### src/rtl/bpsk_pkg.sv
// Shared definitions for the BPSK transmit chain: FSM encoding and the
// carrier defaults that the modulator and sine_generator must agree on.
package bpsk_pkg;

  localparam int SAMPLE_NUMBER_DEF = 256;
  localparam int SAMPLE_WIDTH_DEF  = 12;
  localparam int CNT_WIDTH_DEF     = 8;
  localparam int DATA_WIDTH_DEF    = 8;

  typedef enum logic [1:0] {
    IDLE  = 2'd0,
    ALIGN = 2'd1,
    SEND  = 2'd2
  } state_t;

endpackage

### src/rtl/bpsk_modulator_if.sv
// Valid/ready word stream feeding the BPSK modulator.
interface bpsk_modulator_if #(
  parameter int DATA_WIDTH = 8
);

  logic [DATA_WIDTH-1:0] s_data;
  logic                  s_valid;
  logic                  s_ready;

  modport master (output s_data, output s_valid, input s_ready);
  modport slave  (input s_data, input s_valid, output s_ready);

endinterface

### src/rtl/bpsk_bit_serializer.sv
// MSB-first word serialiser: holds each bit for CYCLES_PER_BIT carrier periods
// and flags the boundary that ends the final period of the final bit.
module bpsk_bit_serializer #(
  parameter int DATA_WIDTH     = 8,
  parameter int CYCLES_PER_BIT = 1
) (
  input  logic                  clk,
  input  logic                  rst,
  input  logic                  load,
  input  logic [DATA_WIDTH-1:0] load_data,
  input  logic                  advance,
  output logic                  cur_bit,
  output logic                  last_bit_end
);

  localparam int IDX_W = (DATA_WIDTH > 1) ? $clog2(DATA_WIDTH) : 1;
  localparam int PER_W = 4;  // covers period counts 0..15

  logic [DATA_WIDTH-1:0] shift_reg;
  logic [IDX_W-1:0]      bit_idx_reg;
  logic [PER_W-1:0]      period_reg;
  logic                  period_last;

  assign period_last = (period_reg == PER_W'(CYCLES_PER_BIT - 1));

  // A load takes priority so a gapless follow-on word overrides the final advance.
  always_ff @(posedge clk) begin
    if (!rst) begin
      shift_reg   <= '0;
      bit_idx_reg <= '0;
      period_reg  <= '0;
    end else if (load) begin
      shift_reg   <= load_data;
      bit_idx_reg <= IDX_W'(DATA_WIDTH - 1);
      period_reg  <= '0;
    end else if (advance) begin
      if (period_last) begin
        period_reg  <= '0;
        shift_reg   <= shift_reg << 1;
        bit_idx_reg <= bit_idx_reg - IDX_W'(1);
      end else begin
        period_reg <= period_reg + PER_W'(1);
      end
    end
  end

  assign cur_bit      = shift_reg[DATA_WIDTH-1];
  assign last_bit_end = (bit_idx_reg == '0) && period_last;

endmodule

### src/rtl/bpsk_modulator.sv
// BPSK modulator: takes words over valid/ready and emits registered sine or
// negated-sine samples per bit, switching only on carrier-period boundaries.
module bpsk_modulator
  import bpsk_pkg::*;
#(
  parameter int SAMPLE_NUMBER  = SAMPLE_NUMBER_DEF,
  parameter int SAMPLE_WIDTH   = SAMPLE_WIDTH_DEF,
  parameter int CNT_WIDTH      = CNT_WIDTH_DEF,
  parameter int DATA_WIDTH     = DATA_WIDTH_DEF,
  parameter int CYCLES_PER_BIT = 1
) (
  input  logic                    clk,
  input  logic                    rst,
  input  logic                    en,
  bpsk_modulator_if.slave         s_if,
  input  logic [SAMPLE_WIDTH-1:0] sine_in,
  input  logic [SAMPLE_WIDTH-1:0] neg_sine_in,
  input  logic [CNT_WIDTH-1:0]    signal_cnt_in,
  output logic [SAMPLE_WIDTH-1:0] mod_out,
  output logic                    mod_valid,
  output logic                    bit_out,
  output logic                    busy
);

  state_t state_reg, state_next;
  logic   boundary;
  logic   frame_end;
  logic   transfer;
  logic   cur_bit;
  logic   last_bit_end;

  assign boundary  = en && (signal_cnt_in == CNT_WIDTH'(SAMPLE_NUMBER - 1));
  assign frame_end = (state_reg == SEND) && boundary && last_bit_end;

  // Ready opens only in IDLE or on the single cycle that ends the frame.
  assign s_if.s_ready = rst && ((state_reg == IDLE) || frame_end);
  assign transfer     = s_if.s_valid && s_if.s_ready && en && rst;
  assign busy         = (state_reg != IDLE);

  always_ff @(posedge clk) begin
    if (!rst) begin
      state_reg <= IDLE;
    end else begin
      state_reg <= state_next;
    end
  end

  always_comb begin
    state_next = state_reg;
    case (state_reg)
      IDLE:    if (transfer) state_next = ALIGN;
      ALIGN:   if (boundary) state_next = SEND;
      SEND:    if (frame_end && !transfer) state_next = IDLE;
      default: state_next = IDLE;
    endcase
  end

  bpsk_bit_serializer #(
    .DATA_WIDTH    (DATA_WIDTH),
    .CYCLES_PER_BIT(CYCLES_PER_BIT)
  ) u_serializer (
    .clk         (clk),
    .rst         (rst),
    .load        (transfer),
    .load_data   (s_if.s_data),
    .advance     ((state_reg == SEND) && boundary),
    .cur_bit     (cur_bit),
    .last_bit_end(last_bit_end)
  );

  // One-cycle registered selection; everything holds while en is low.
  always_ff @(posedge clk) begin
    if (!rst) begin
      mod_out   <= '0;
      mod_valid <= 1'b0;
      bit_out   <= 1'b0;
    end else if (en) begin
      if (state_reg == SEND) begin
        mod_out   <= cur_bit ? neg_sine_in : sine_in;
        mod_valid <= 1'b1;
        bit_out   <= cur_bit;
      end else begin
        mod_out   <= '0;
        mod_valid <= 1'b0;
        bit_out   <= 1'b0;
      end
    end
  end

endmodule

### src/flat_wrapper.sv
// flat-port wrapper written by rule: the top's interface ports become plain ports
module bpsk_modulator_flat import bpsk_pkg::*;
#(
  parameter int SAMPLE_NUMBER  = SAMPLE_NUMBER_DEF,
  parameter int SAMPLE_WIDTH   = SAMPLE_WIDTH_DEF,
  parameter int CNT_WIDTH      = CNT_WIDTH_DEF,
  parameter int DATA_WIDTH     = DATA_WIDTH_DEF,
  parameter int CYCLES_PER_BIT = 1
)
  (clk, rst, en, sine_in, neg_sine_in, signal_cnt_in, mod_out, mod_valid, bit_out, busy, s_if_s_data, s_if_s_valid, s_if_s_ready);
  bpsk_modulator_if #(.DATA_WIDTH(DATA_WIDTH)) s_if_i ();
  input  logic clk;
  input  logic rst;
  input  logic en;
  input  logic [SAMPLE_WIDTH-1:0] sine_in;
  input  logic [SAMPLE_WIDTH-1:0] neg_sine_in;
  input  logic [CNT_WIDTH-1:0] signal_cnt_in;
  output logic [SAMPLE_WIDTH-1:0] mod_out;
  output logic mod_valid;
  output logic bit_out;
  output logic busy;
  input wire logic [$bits(s_if_i.s_data)-1:0] s_if_s_data;
  input wire logic [$bits(s_if_i.s_valid)-1:0] s_if_s_valid;
  output wire logic [$bits(s_if_i.s_ready)-1:0] s_if_s_ready;
  assign s_if_i.s_data = s_if_s_data;
  assign s_if_i.s_valid = s_if_s_valid;
  assign s_if_s_ready = s_if_i.s_ready;
  bpsk_modulator #(.SAMPLE_NUMBER(SAMPLE_NUMBER), .SAMPLE_WIDTH(SAMPLE_WIDTH), .CNT_WIDTH(CNT_WIDTH), .DATA_WIDTH(DATA_WIDTH), .CYCLES_PER_BIT(CYCLES_PER_BIT)) u_core (.clk(clk), .rst(rst), .en(en), .s_if(s_if_i), .sine_in(sine_in), .neg_sine_in(neg_sine_in), .signal_cnt_in(signal_cnt_in), .mod_out(mod_out), .mod_valid(mod_valid), .bit_out(bit_out), .busy(busy));
endmodule
### config.mk
export PLATFORM = asap7
export DESIGN_NAME = bpsk_modulator_flat
export DESIGN_NICKNAME = d
export VERILOG_FILES = /design/src/rtl/bpsk_pkg.sv /design/src/rtl/bpsk_modulator_if.sv /design/src/rtl/bpsk_bit_serializer.sv /design/src/rtl/bpsk_modulator.sv /design/src/flat_wrapper.sv
export SDC_FILE = /design/constraint.sdc
export NUM_CORES = 1
export LEC_CHECK = 0
export ABC_AREA = 1
export BUFFER_PORTS_ARGS = -buffer_cell BUFx2_ASAP7_75t_R
export CAP_MARGIN = 20
export CORE_ASPECT_RATIO = 0.75
export CORE_MARGIN = 1
export CORE_UTILIZATION = 53
export CORNER = TC
export CTS_CLUSTER_DIAMETER = 10
export DETAILED_ROUTE_END_ITERATION = 10
export GPL_TIMING_DRIVEN = 0
export PLACE_DENSITY = 0.81
export REMOVE_ABC_BUFFERS = 1
export SETUP_SLACK_MARGIN = 15.0
export SYNTH_ARGS = -nofsm -noshare
export SYNTH_HDL_FRONTEND = slang
export SYNTH_SLANG_ARGS = --single-unit
### constraint.sdc
# times in ps, capacitances in fF
create_clock -name clk -period 295 [get_ports clk]
set_input_delay 44.25 -clock clk [delete_from_list [all_inputs] [get_ports clk]]
set_output_delay 44.25 -clock clk [all_outputs]
set_load 2 [all_outputs]
== After elaboration in Yosys (flattened, before gate mapping) ==
Cells that the tools add are included.

* Add/sub/neg operators: 2
* Equal/unequal tests: 6
* Mux-type cells: 15
* Bitwise gates (word level): 1
* Reductions and logical operators: 20

{| class="wikitable"
|+ Operators by type and width
! cell !! count
|-
| two-way mux 12 bit || 2
|-
| two-way mux 8 bit || 3
|-
| logical AND 1 bit || 9
|-
| two-way mux 3 bit || 3
|-
| == test 8 bit, second input constant || 1
|-
| two-way mux 2 bit || 3
|-
| inequality test 2 x 1 -> 1 bit, second input constant || 3
|-
| one-hot mux 2 bit (3 select lines) || 1
|-
| nonzero test 2 bit || 3
|-
| adder 4 x 1 -> 4 bit, second input constant || 1
|-
| logical NOT 4 bit || 1
|-
| two-way mux 4 bit || 1
|-
| logical NOT 3 bit || 1
|-
| AND reduction 3 bit || 1
|-
| subtractor 3 x 1 -> 3 bit, second input constant || 1
|-
| == test 2 x 1 -> 1 bit, second input constant || 1
|-
| == test 2 bit, second input constant || 1
|-
| logical NOT 2 bit || 1
|-
| two-way mux 1 bit || 2
|-
| AND reduction 2 bit || 1
|-
| OR reduction 2 bit || 1
|-
| logical NOT 1 bit || 1
|-
| logical OR 1 bit || 1
|-
| inverter 1 bit || 1
|}

* Bits in registers: 31
* Input port bits: 44
* Output and inout bits: 16
* Logic and storage cells: 51

== Depth between registers and ports, before layout ==
Gate-level depths: netlist (run 1).

* Depth after elaboration: 13
* Gate-level depth with buffers: 10
* Depth with buffers taken out: 9

== Cells and area by module ==
Synthesis (run 1) repeated with hierarchy kept, for this count alone.

* Cell total of the unflattened synthesis: 235
* Area total of the unflattened synthesis: 27.250 um^2

{| class="wikitable"
|+ By module, submodules not included
! module !! times used !! cells an instance !! area an instance (um^2) !! sequential area each (um^2)
|-
| bpsk_modulator || 1 || 132 || 14.478 || 4.666
|-
| bpsk_bit_serializer || 1 || 103 || 12.772 || 4.374
|}

== Worst setup path after synthesis (run 1) ==
Ideal clock, no wire load.

* Kind: register to register
* Start: reg u_core.state_reg[0]
* End: reg u_core.u_serializer.shift_reg[1]
* Library setup time: 21.6 ps
* Data arrival time: 250.1 ps
* Data required time: 273.4 ps
* Slack: 23.3 ps
* Stages on the path, launching flop included: 9
* Path buffers: 0
* Period minus slack after synthesis: 271.7 ps
* Cells stage by stage: DFFHQNx1 INVx1 NOR2x1 NAND3x1 NOR2x1 INVx5 NAND2x1 OAI21x1 AOI21x1

* Longest elaborated chain between the ends: 10
* Elaborated cells on any way between the ends: 13
* Classes of those cells: eq/ne: 1; mux: 1; reduce/logical: 11

{| class="wikitable"
|+ Ends and longest elaborated chain
! item !! line !! text
|-
| start: declaration || bpsk_modulator.sv:25 || <nowiki>state_t state_reg, state_next;</nowiki>
|-
| start signal: assignment || bpsk_modulator.sv:44 || <nowiki>state_reg <= state_next;</nowiki>
|-
| == test 2 bit || bpsk_modulator.sv:33, bpsk_modulator.sv:66 ||
|-
| logical AND 1 bit || bpsk_modulator.sv:33, bpsk_modulator.sv:66 ||
|-
| logical AND 1 bit || bpsk_modulator.sv:33 || <nowiki>assign frame_end = (state_reg == SEND) && boundary && last_bit_end;</nowiki>
|-
| logical OR 1 bit || bpsk_modulator.sv:36 || <nowiki>assign s_if.s_ready = rst && ((state_reg == IDLE) || frame_end);</nowiki>
|-
| logical AND 1 bit || bpsk_modulator.sv:36 ||
|-
| logical AND 1 bit (3 in a row) || bpsk_modulator.sv:37 || <nowiki>assign transfer = s_if.s_valid && s_if.s_ready && en && rst;</nowiki>
|-
| nonzero test 2 bit (no source line) || -- ||
|-
| AND reduction 2 bit (no source line) || -- ||
|-
| end signal: assignment || bpsk_bit_serializer.sv:33 || <nowiki>shift_reg <= load_data;</nowiki>
|-
| end signal: assignment || bpsk_bit_serializer.sv:39 || <nowiki>shift_reg <= shift_reg << 1;</nowiki>
|-
| end: declaration || bpsk_bit_serializer.sv:19 || <nowiki>logic [DATA_WIDTH-1:0] shift_reg;</nowiki>
|}

Parallel ways exist; a longest one is shown, timed or not.
A chain may end at the register's enable or synchronous reset.

== Final worst setup path (run 1) ==
* Start: reg u_core.u_serializer.period_reg[1]
* End: out s_if_s_ready

* Longest elaborated chain between the ends: 5

{| class="wikitable"
|+ Ends and longest elaborated chain
! item !! line !! text
|-
| start: declaration || bpsk_bit_serializer.sv:21 || <nowiki>logic [PER_W-1:0] period_reg;</nowiki>
|-
| start signal: assignment || bpsk_bit_serializer.sv:42 || <nowiki>period_reg <= period_reg + PER_W'(1);</nowiki>
|-
| logical NOT 4 bit || bpsk_bit_serializer.sv:24 || <nowiki>assign period_last = (period_reg == PER_W'(CYCLES_PER_BIT - 1));</nowiki>
|-
| logical AND 1 bit || bpsk_bit_serializer.sv:48 || <nowiki>assign last_bit_end = (bit_idx_reg == '0) && period_last;</nowiki>
|-
| logical AND 1 bit || bpsk_modulator.sv:33 ||
|-
| logical OR 1 bit || bpsk_modulator.sv:36 ||
|-
| logical AND 1 bit || bpsk_modulator.sv:36 ||
|-
| end: declaration || flat_wrapper.sv:24 || <nowiki>output wire logic [$bits(s_if_i.s_ready)-1:0] s_if_s_ready;</nowiki>
|}

Every way passes these cells.

==> results of run 1 <==
==> cell usage after synthesis, drive strengths merged, types with 4 or more instances <==
cell / number
AND4: 4
OA21: 6
AO21: 27
XOR2: 4
NOR2: 28
NAND3: 11
INV: 41
NAND2: 16
OAI21: 6
DFFHQN: 31
AND2: 34
BUF: 10
AOI21: 14
==> metrics by stage <==
| step | instances | hold WS (ps) | instance area (um^2) |
|---|---|---|---|
| floorplan | 229 | 47.02 | 26.90 |
| global placement | 332 | 71.51 | 32.48 |
| detailed placement | 332 | 71.71 | 32.48 |
| CTS | 350 | 14.89 | 34.39 |
| global route | 354 | 14.03 | 35.09 |
| finish | 354 | 15.50 | 35.09 |
==> layer usage <==
metal	routed length, um	track usage [%]	up-vias	part of all wire (%)
M5	39	4.594	0	7.8
M2	202	15.95	1026	40
M4	30	2.710	46	6.0
M3	227	14.42	92	45
M6	0	0	0	0
M7	0	0	-	0
M1	-	-	886	-
==> power by group <==
group	internal, mW	switching, mW
logic	0.0220	0.0227
registers	0.126	0.00135
clock network	0.0207	0.0385
total	0.169	0.0625
==> layout by cell type (no fill, tap or decap), drive strengths merged <==
cell | netlist | routed
BUF | 10 | 80
INV | 41 | 41
AND2 | 34 | 34
DFFHQN | 31 | 31
NOR2 | 28 | 28
AO21 | 27 | 27
NAND2 | 16 | 16
AOI21 | 14 | 14
NAND3 | 11 | 12
OAI21 | 6 | 6
OA21 | 6 | 6
XOR2 | 4 | 4
AND4 | 4 | 4
NOR3 | 2 | 2
AND3 | 2 | 2
XNOR2 | 1 | 1
AO22 | 1 | 1
OR3 | 1 | 1
==> timing repair <==
item,4_1_cts,5_1_grt
pin swaps,6,10
gates resized for setup,6,6
setup buffers,11,4
endpoints found under the hold margin,0,0
endpoints found under the setup margin,15,12
cloned,1,0
==> worst paths after layout <==
check / depth (start not counted) / to / start / slack (ps)
worst max-delay path: 6 / s_if_s_ready / u_core.u_serializer.period_reg[1] / 15
worst max register to register: 10 / u_core.u_serializer.shift_reg[6] / u_core.u_serializer.period_reg[0] / 17
worst min register to register: 2 / u_core.mod_valid / u_core.mod_valid / 72
worst min-delay path: 3 / u_core.u_serializer.shift_reg[0] / s_if_s_data[0] / 16
==> cell type report <==
cell class                      count  share of cell area (%)
Timing Repair Buffer               74                   16.24
Multi-Input combinational cell    158                   47.78
Tap cell                           44                   3.656
Inverter                           41                   5.318
Clock buffer                        6                   1.246
Sequential cell                    31                   25.76
==> cells by family (layout without fill, tap and decap cells) <==
logic type | count (synthesis) | after routing
flops | 31 | 31
buf+inv | 51 | 121
compound gates | 54 | 54
xor+xnor | 5 | 5
simple gates | 98 | 99
==> worst reg2reg max path: stages (launching register included) <==
cell and delay [ps]:
DFFHQNx1 58, AND2x2 27, NAND2x2 12, NOR2x1 17, INVx1 14, OAI21x1 37, NAND3x2 30, BUFx3 30
NAND2x2 11, OAI21x1 13, AOI21x1 13
==> results.sh, run 1 <==
export IMPL_rows=22
export IMPL_yosys_top_cells_area="DFFHQNx1 (32%), AND2x2 (11%), NOR2x1 (8.8%), AO21x1 (8.5%), INVx1 (6.3%)"
export IMPL_drc=0
export IMPL_synth_seq_cells=31
export IMPL_setup_ws_ps=14.94
export IMPL_cts_htree_levels=2
export IMPL_synth_top_area_share_pct=32.49
export IMPL_drt_iter0_markers=11
export IMPL_drv_cap=0
export IMPL_slowest_stage="DFFHQNx1"
export IMPL_synthesis_instances=239
export IMPL_die_width_um=10.37
export IMPL_place_gp_congestion=0.5271
export IMPL_startpoint_type="register"
export IMPL_slew_headroom_pct=65.41
export IMPL_grt_overflow=0
export IMPL_final_min_clock_period_ps=280.1
export IMPL_fin_skew_ps=4.959
export IMPL_dieArea_um2=85.76
export IMPL_ys_types=23
export IMPL_slew_viol_final=0
export IMPL_clk_pin_slew_ps=29
export IMPL_largest_reg_flops=12
export IMPL_cts_root_buf="BUFx2"
export IMPL_setup_tns_final_ps=0
export IMPL_cp_max_fo=3
export IMPL_setup_viol=0
export IMPL_numPortBuffers=59
export IMPL_cts_num_sinks=31
export IMPL_hpwl_um=359.4
export IMPL_rsz0062_at_grt="true"
export IMPL_synth_simple_gate_area_share_pct=35.12
export IMPL_area_growth_pct=26.15
export IMPL_grt_pass1_vias=2101
export IMPL_drive_gt1_share_pct=44.52
export IMPL_netlist_area_um2=27.82
export IMPL_fin_util_pct=71.04
export IMPL_synth_compound_area_share_pct=19.55
export IMPL_vias_per_cell=5.791
export IMPL_synthXorXnorAreaFrac_pct=2.883
export IMPL_cp_top_family="simple AND/OR/NAND/NOR gates"
export IMPL_synth_top_area_cell="DFFHQNx1"
export IMPL_dp_worst_setup_slack_ps=-61.62
export IMPL_synthAdderAreaFrac_pct=0
export IMPL_register_area_um2=9.040
export IMPL_yosys_warnings=1
export IMPL_vias=2050
export IMPL_period_share_pct=94.93
export IMPL_critPathArrivalTime_ps=236
export IMPL_n_fill_cell=318
export IMPL_drt_pass1_iter_count=2
export IMPL_slowest_delay_ps=57
export IMPL_num_io_pins=60
export IMPL_cts_hold_buffers_added=0
export IMPL_grt_pass1_wl_um=838
export IMPL_fmax_mhz=3571
export IMPL_floorplan_initialDensity_pct=56.32
export IMPL_power_density_nw_per_um2=6584
export IMPL_hp_class="input pin to register"
export IMPL_tritoncts="built"
export IMPL_syn_area_per_cell_um2=0.1164
export IMPL_hold_viol=0
export IMPL_worstPathRequired_ps=251
export IMPL_status="finished clean"
export IMPL_layout_nets=355
export IMPL_yosysSeqAreaShare_pct=32.49
export IMPL_synth_comb_area_leader="simple AND/OR/NAND/NOR gates"
export IMPL_cts_buffer_depth=2
export IMPL_ant_nets=0
export IMPL_wl_per_cell_um=1.412
export IMPL_end_kind="primary output"
export IMPL_drt_wl_total_um=500
export IMPL_worstSetupPathType="register to primary output"
export IMPL_power_mw=0.2311
export IMPL_die_h_um=8.274
export IMPL_synthFlopType="DFFHQNx1"
export IMPL_crit_chain="AND2x2, NAND2x2, NOR2x1, NAND3x1, AOI21x1, BUFx3"
export IMPL_vdd_ir_drop_worst_uv=2787
export IMPL_p_leak_nw=33.88
export IMPL_grt_max_degree=25
export IMPL_worstMarginPinSlew_ps=110.7
export IMPL_track_usage_pct=7.654
export IMPL_core_area_um2=49.40
export IMPL_worst_path_buf_inv=1
export IMPL_antenna_cells=0
export IMPL_multi_input_area_um2=16.77
export IMPL_async_reset_ff_share_pct=0
export IMPL_clk_latency_ps=50
export IMPL_cts_inserted_buffers=5
Power figures use the tool's default switching activity.
==> run 2: changes to the inputs <==
==> constraint.sdc (replaced) <==
# times in ps, capacitances in fF
create_clock -name clk -period 295 [get_ports clk]
set_input_delay 44.25 -clock clk [delete_from_list [all_inputs] [get_ports clk]]
set_output_delay 44.25 -clock clk [all_outputs]
set_load 0.5 [all_outputs]
==> run 2 against run 1 <==
Routed wire length up 0.40%. Largest cell class unchanged. Total power down 0.32%. Flip-flop and latch count unchanged. Highest routed layer unchanged. Cell count up 0.28%. Clock skew about the same.
==> results.sh, run 2 (synthesized netlist as in run 1, its figures left out) <==
export IMPL_status="finished clean"
export IMPL_cts_hold_buffers_added=0
export IMPL_grt_overflow=0
export IMPL_drv_cap=0
export IMPL_die_h_um=8.274
export IMPL_place_gp_congestion=0.5271
export IMPL_end_kind="register"
export IMPL_p_sw_share_pct=26.85
export IMPL_top_usage_layer="M2"
export IMPL_grt_pass1_vias=2101
export IMPL_setup_ws_ps=12.92
export IMPL_final_common_cell="BUFx2"
export IMPL_cts_inserted_buffers=5
export IMPL_setup_tns_final_ps=0
export IMPL_power_frac_clock_pct=25.6
export IMPL_hold_viol=0
export IMPL_drc=0
export IMPL_worstSetupPathType="register to register"
export IMPL_layout_nets=356
export IMPL_critPathArrivalTime_ps=326
export IMPL_switchingPower_mw=0.06184
export IMPL_final_min_clock_period_ps=282.1
export IMPL_multi_input_area_um2=16.71
export IMPL_grt_use_m4_pct=2.710
export IMPL_setup_viol=0
export IMPL_p_leak_nw=34.04
export IMPL_n_fill_cell=318
export IMPL_p_seq_share_pct=55.3
export IMPL_global_route_usage_m2_pct=15.95
export IMPL_cts_root_buf="BUFx2"
export IMPL_power_mw=0.2303
export IMPL_drt_pass1_iter_count=2
export IMPL_slew_viol_final=0
export IMPL_finalNonFillerCells=355
export IMPL_period_share_pct=95.62
export IMPL_register_area_um2=9.040
export IMPL_numPortBuffers=59
export IMPL_cts_htree_levels=2
export IMPL_vias=2069
export IMPL_startpoint_type="register"
export IMPL_ant_nets=0
export IMPL_combinationalPowerShare_pct=19.1
export IMPL_die_width_um=10.37
export IMPL_core_area_um2=49.40
export IMPL_holdWs_ps=15.48
export IMPL_final_cell_mix="BUFx2 (63), INVx1 (39), AND2x2 (34)"
export IMPL_fin_skew_ps=4.968
export IMPL_dpl_cell_count=332
export IMPL_largest_reg_flops=12
export IMPL_hp_class="input pin to register"
export IMPL_vdd_ir_drop_worst_uv=2772
export IMPL_cts_buffer_depth=2
export IMPL_dp_worst_setup_slack_ps=-61.62
export IMPL_vias_per_cell=5.828
export IMPL_track_usage_pct=7.654
export IMPL_grt_pass1_wl_um=838
export IMPL_clk_pin_slew_ps=29
export IMPL_fmax_mhz=3545
export IMPL_power_density_nw_per_um2=6558
export IMPL_cp_max_fo=7
export IMPL_slew_headroom_pct=65.41
export IMPL_tritoncts="built"
export IMPL_floorplan_initialDensity_pct=56.32
export IMPL_hpwl_um=359.4
export IMPL_clk_latency_ps=50
export IMPL_p_int_mw=0.1685
export IMPL_wl_per_cell_um=1.414
export IMPL_rsz0062_at_grt="true"
export IMPL_dieArea_um2=85.76
export IMPL_use_m3_pct=14.42
export IMPL_antenna_cells=0
export IMPL_drt_wl_total_um=502
export IMPL_num_io_pins=60
export IMPL_area_growth_pct=26.26
export IMPL_worstMarginPinSlew_ps=110.7
export IMPL_worstPathRequired_ps=339
export IMPL_drive_gt1_share_pct=44.37
export IMPL_rows=22
export IMPL_grt_max_degree=25
export IMPL_drt_iter0_markers=8
export IMPL_cts_num_sinks=31
run 2: cell types whose count changed in the layout (fill, tap and decap cells not counted):
cell / change
BUFx3: +1
NOR2x2: -1
NOR2x1: +1
run 2: layout make-up:
class / count / area share (%)
Clock buffer: 6 / 1.245
Inverter: 41 / 5.313
Multi-Input combinational cell: 158 / 47.57
Sequential cell: 31 / 25.74
Tap cell: 44 / 3.653
Timing Repair Buffer: 75 / 16.48
run 2: power by group through the flow:
stage | Sequential (mW) | Combinational [mW] | Clock (mW)
2_1_floorplan | 0.133 | 0.0237 | 0
3_3_place_gp | 0.133 | 0.0390 | 0
3_5_place_dp | 0.133 | 0.0392 | 0
4_1_cts | 0.127 | 0.0432 | 0.0596
5_1_grt | 0.127 | 0.0460 | 0.0639
6_report | 0.127 | 0.0441 | 0.0590
run 2: through the flow:
step | area (um^2) | util [%]
finish | 35.12 | 71.10
CTS | 34.38 | 69.60
global route | 35.12 | 71.10
global placement | 32.48 | 65.76
floorplan | 26.90 | -
detailed placement | 32.48 | 65.76
run 2: worst max-delay path, stage by stage (launching register included):
cell and delay [ps]:
DFFHQNx1 58, INVx1 18, NOR2x1 22, NAND3x1 32, OAI21x1 32, NAND3x2 42
BUFx6f 31, NOR2x1 13, OAI21x1 14, AOI21x1 11
run 2: metal layers:
| layer | routed length (um) | up-vias |
|---|---|---|
| M7 | 0 | - |
| M6 | 0 | 0 |
| M5 | 39 | 0 |
| M4 | 31 | 46 |
| M3 | 229 | 92 |
| M2 | 202 | 1043 |
| M1 | - | 888 |
run 2: final timing paths:
path | from | to | slack, ps | cells past startpoint
min reg2reg | u_core.mod_valid | u_core.mod_valid | 72 | 2
max reg2reg | u_core.state_reg[0] | u_core.u_serializer.shift_reg[1] | 13 | 9
max | u_core.state_reg[0] | u_core.u_serializer.shift_reg[1] | 13 | 9
min | s_if_s_data[0] | u_core.u_serializer.shift_reg[0] | 15 | 3
run 2: timing repair:
item	4_1_cts	5_1_grt
endpoints found under the setup margin	15	12
gates cloned	1	0
pin swaps	6	9
resized for setup	5	6
setup buffers	11	5
==> run 3: changes to the inputs <==
--- a/config.mk
+++ b/config.mk
@@ -15,7 +15,7 @@
 export CTS_CLUSTER_DIAMETER = 10
 export DETAILED_ROUTE_END_ITERATION = 10
 export GPL_TIMING_DRIVEN = 0
-export PLACE_DENSITY = 0.81
+export PLACE_DENSITY_LB_ADDON = 0.15
 export REMOVE_ABC_BUFFERS = 1
 export SETUP_SLACK_MARGIN = 15.0
 export SYNTH_ARGS = -nofsm -noshare
==> run 3 against run 2 <==
Design area is 0.50% lower. First-iteration DRC count is 88% higher. Clock-buffer cell count is 2 higher. Clock skew is 1.2 ps lower. Flip-flop and latch count stayed put. Register-to-register slack better by 4 ps. Largest cell class unchanged. Largest power group unchanged.
==> results.sh, run 3 (synthesized netlist as in run 1, its figures left out) <==
export IMPL_vdd_ir_drop_worst_uv=2606
export IMPL_hpwl_um=356.8
export IMPL_end_kind="primary output"
export IMPL_die_h_um=8.274
export IMPL_grt_overflow=0
export IMPL_wl_per_cell_um=1.388
export IMPL_cts_buffer_depth=2
export IMPL_ant_nets=0
export IMPL_slowest_delay_ps=61
export IMPL_hold_viol=0
export IMPL_grt_pass1_wl_um=841
export IMPL_setup_tns_final_ps=0
export IMPL_worst_path_buf_inv=1
export IMPL_cts_num_sinks=31
export IMPL_p_leak_nw=33.54
export IMPL_crit_chain="AND2x2, NAND2x2, NOR2x1, NAND3x1, AOI21x1, BUFx3"
export IMPL_hp_class="input pin to register"
export IMPL_slowest_stage="DFFHQNx1"
export IMPL_floorplan_initialDensity_pct=56.32
export IMPL_slew_headroom_pct=65.39
export IMPL_setup_ws_ps=11.39
export IMPL_final_common_cell="BUFx2"
export IMPL_setup_viol=0
export IMPL_drc=0
export IMPL_fin_util_pct=70.75
export IMPL_critPathArrivalTime_ps=239
export IMPL_fin_skew_ps=3.773
export IMPL_power_density_nw_per_um2=7089
export IMPL_dp_worst_setup_slack_ps=-59.80
export IMPL_track_usage_pct=7.670
export IMPL_finalNonFillerCells=353
export IMPL_grt_pass1_vias=2004
export IMPL_drive_gt1_share_pct=42.72
export IMPL_numPortBuffers=59
export IMPL_status="finished clean"
export IMPL_dieArea_um2=85.76
export IMPL_dpl_cell_count=332
export IMPL_vias_per_cell=5.864
export IMPL_fmax_mhz=3526
export IMPL_drt_wl_total_um=490
export IMPL_final_min_clock_period_ps=283.6
export IMPL_drt_pass1_iter_count=4
export IMPL_area_growth_pct=25.63
export IMPL_worstSetupPathType="register to primary output"
export IMPL_startpoint_type="register"
export IMPL_cts_inserted_buffers=5
export IMPL_p_sw_share_pct=26.67
export IMPL_core_area_um2=49.40
export IMPL_vias=2070
export IMPL_combinationalPowerShare_pct=18.2
export IMPL_clk_pin_slew_ps=30
export IMPL_rsz0062_at_grt="true"
export IMPL_drt_iter0_markers=15
export IMPL_worstMarginPinSlew_ps=110.8
export IMPL_p_seq_share_pct=51.4
export IMPL_layout_nets=352
export IMPL_switchingPower_mw=0.06608
export IMPL_rows=22
export IMPL_n_fill_cell=294
export IMPL_drv_cap=0
export IMPL_clk_latency_ps=51
export IMPL_cp_max_fo=3
export IMPL_tritoncts="built"
export IMPL_p_int_mw=0.1816
export IMPL_cts_root_buf="BUFx2"
export IMPL_largest_reg_flops=12
export IMPL_num_io_pins=60
export IMPL_cts_htree_levels=2
export IMPL_place_gp_congestion=0.5096
export IMPL_period_share_pct=96.14
export IMPL_power_frac_clock_pct=30.5
export IMPL_grt_max_degree=25
export IMPL_final_cell_mix="BUFx2 (63), INVx1 (39), AND2x2 (34)"
export IMPL_slew_viol_final=0
export IMPL_cp_top_family="simple AND/OR/NAND/NOR gates"
export IMPL_worstPathRequired_ps=251
export IMPL_antenna_cells=0
export IMPL_die_width_um=10.37
run 3: worst paths after layout:
path | startpoint | endpoint | slack, ps | cells after the start
setup reg to reg | u_core.state_reg[0] | u_core.u_serializer.shift_reg[7] | 17 | 9
hold reg to reg | u_core.u_serializer.shift_reg[3] | u_core.u_serializer.shift_reg[4] | 69 | 3
hold / removal | s_if_s_data[6] | u_core.u_serializer.shift_reg[6] | 12 | 3
setup / recovery | u_core.u_serializer.period_reg[1] | s_if_s_ready | 11 | 6
run 3: power groups by stage:
stage                     Combinational [mW]  Clock, mW  Sequential [mW]
after CTS                             0.0442     0.0757            0.127
after global routing                  0.0471     0.0809            0.127
after global placement                0.0391          0            0.133
final                                 0.0450     0.0755            0.127
after floorplan                       0.0237          0            0.133
after detailed placement              0.0393          0            0.133
run 3: cell type report:
type                            count  area, um^2  area share [%]
Inverter                           41       1.866           5.340
Clock buffer                        8      0.6707           1.919
Timing Repair Buffer               71       5.613           16.06
Multi-Input combinational cell    158       16.48           47.14
Sequential cell                    31       9.040           25.87
Tap cell                           44       1.283           3.671
run 3: timing repair:
item                       4_1_cts  5_1_grt
resized for setup                6        1
pin swaps                        6        6
setup endpoints to repair       15       10
gates cloned                     1        0
hold buffers                     0        0
setup buffers                    9        3
run 3: through the flow:
stage	hold slack [ps]	power, mW	area (um^2)
final	11.53	0.2477	34.95
after floorplan	47.02	0.1564	26.90
after detailed placement	71.70	0.1723	32.48
after global placement	71.42	0.1720	32.48
after CTS	10.95	0.2472	34.63
after global routing	7.749	0.2553	34.95
run 3: worst reg2reg max path, stage by stage, from the launching register on:
cell	delay [ps]
DFFHQNx1	62
INVx1	19
NOR2x1	22
NAND3x1	33
OAI21x1	26
BUFx6f	27
NAND3x2	22
BUFx3	28
NAND3x1	11
AOI21x1	14
run 3: per-layer routing:
metal  wire, um  GRT usage (%)  part of all wire, %  vias to the layer above
M2          209          17.43                   43                     1042
M6            0              0                    0                        0
M5           37          4.594                  7.6                        0
M4           40          3.224                  8.2                       40
M7            0              0                    0                        -
M1            -              -                    -                      882
M3          202          12.78                   41                      106
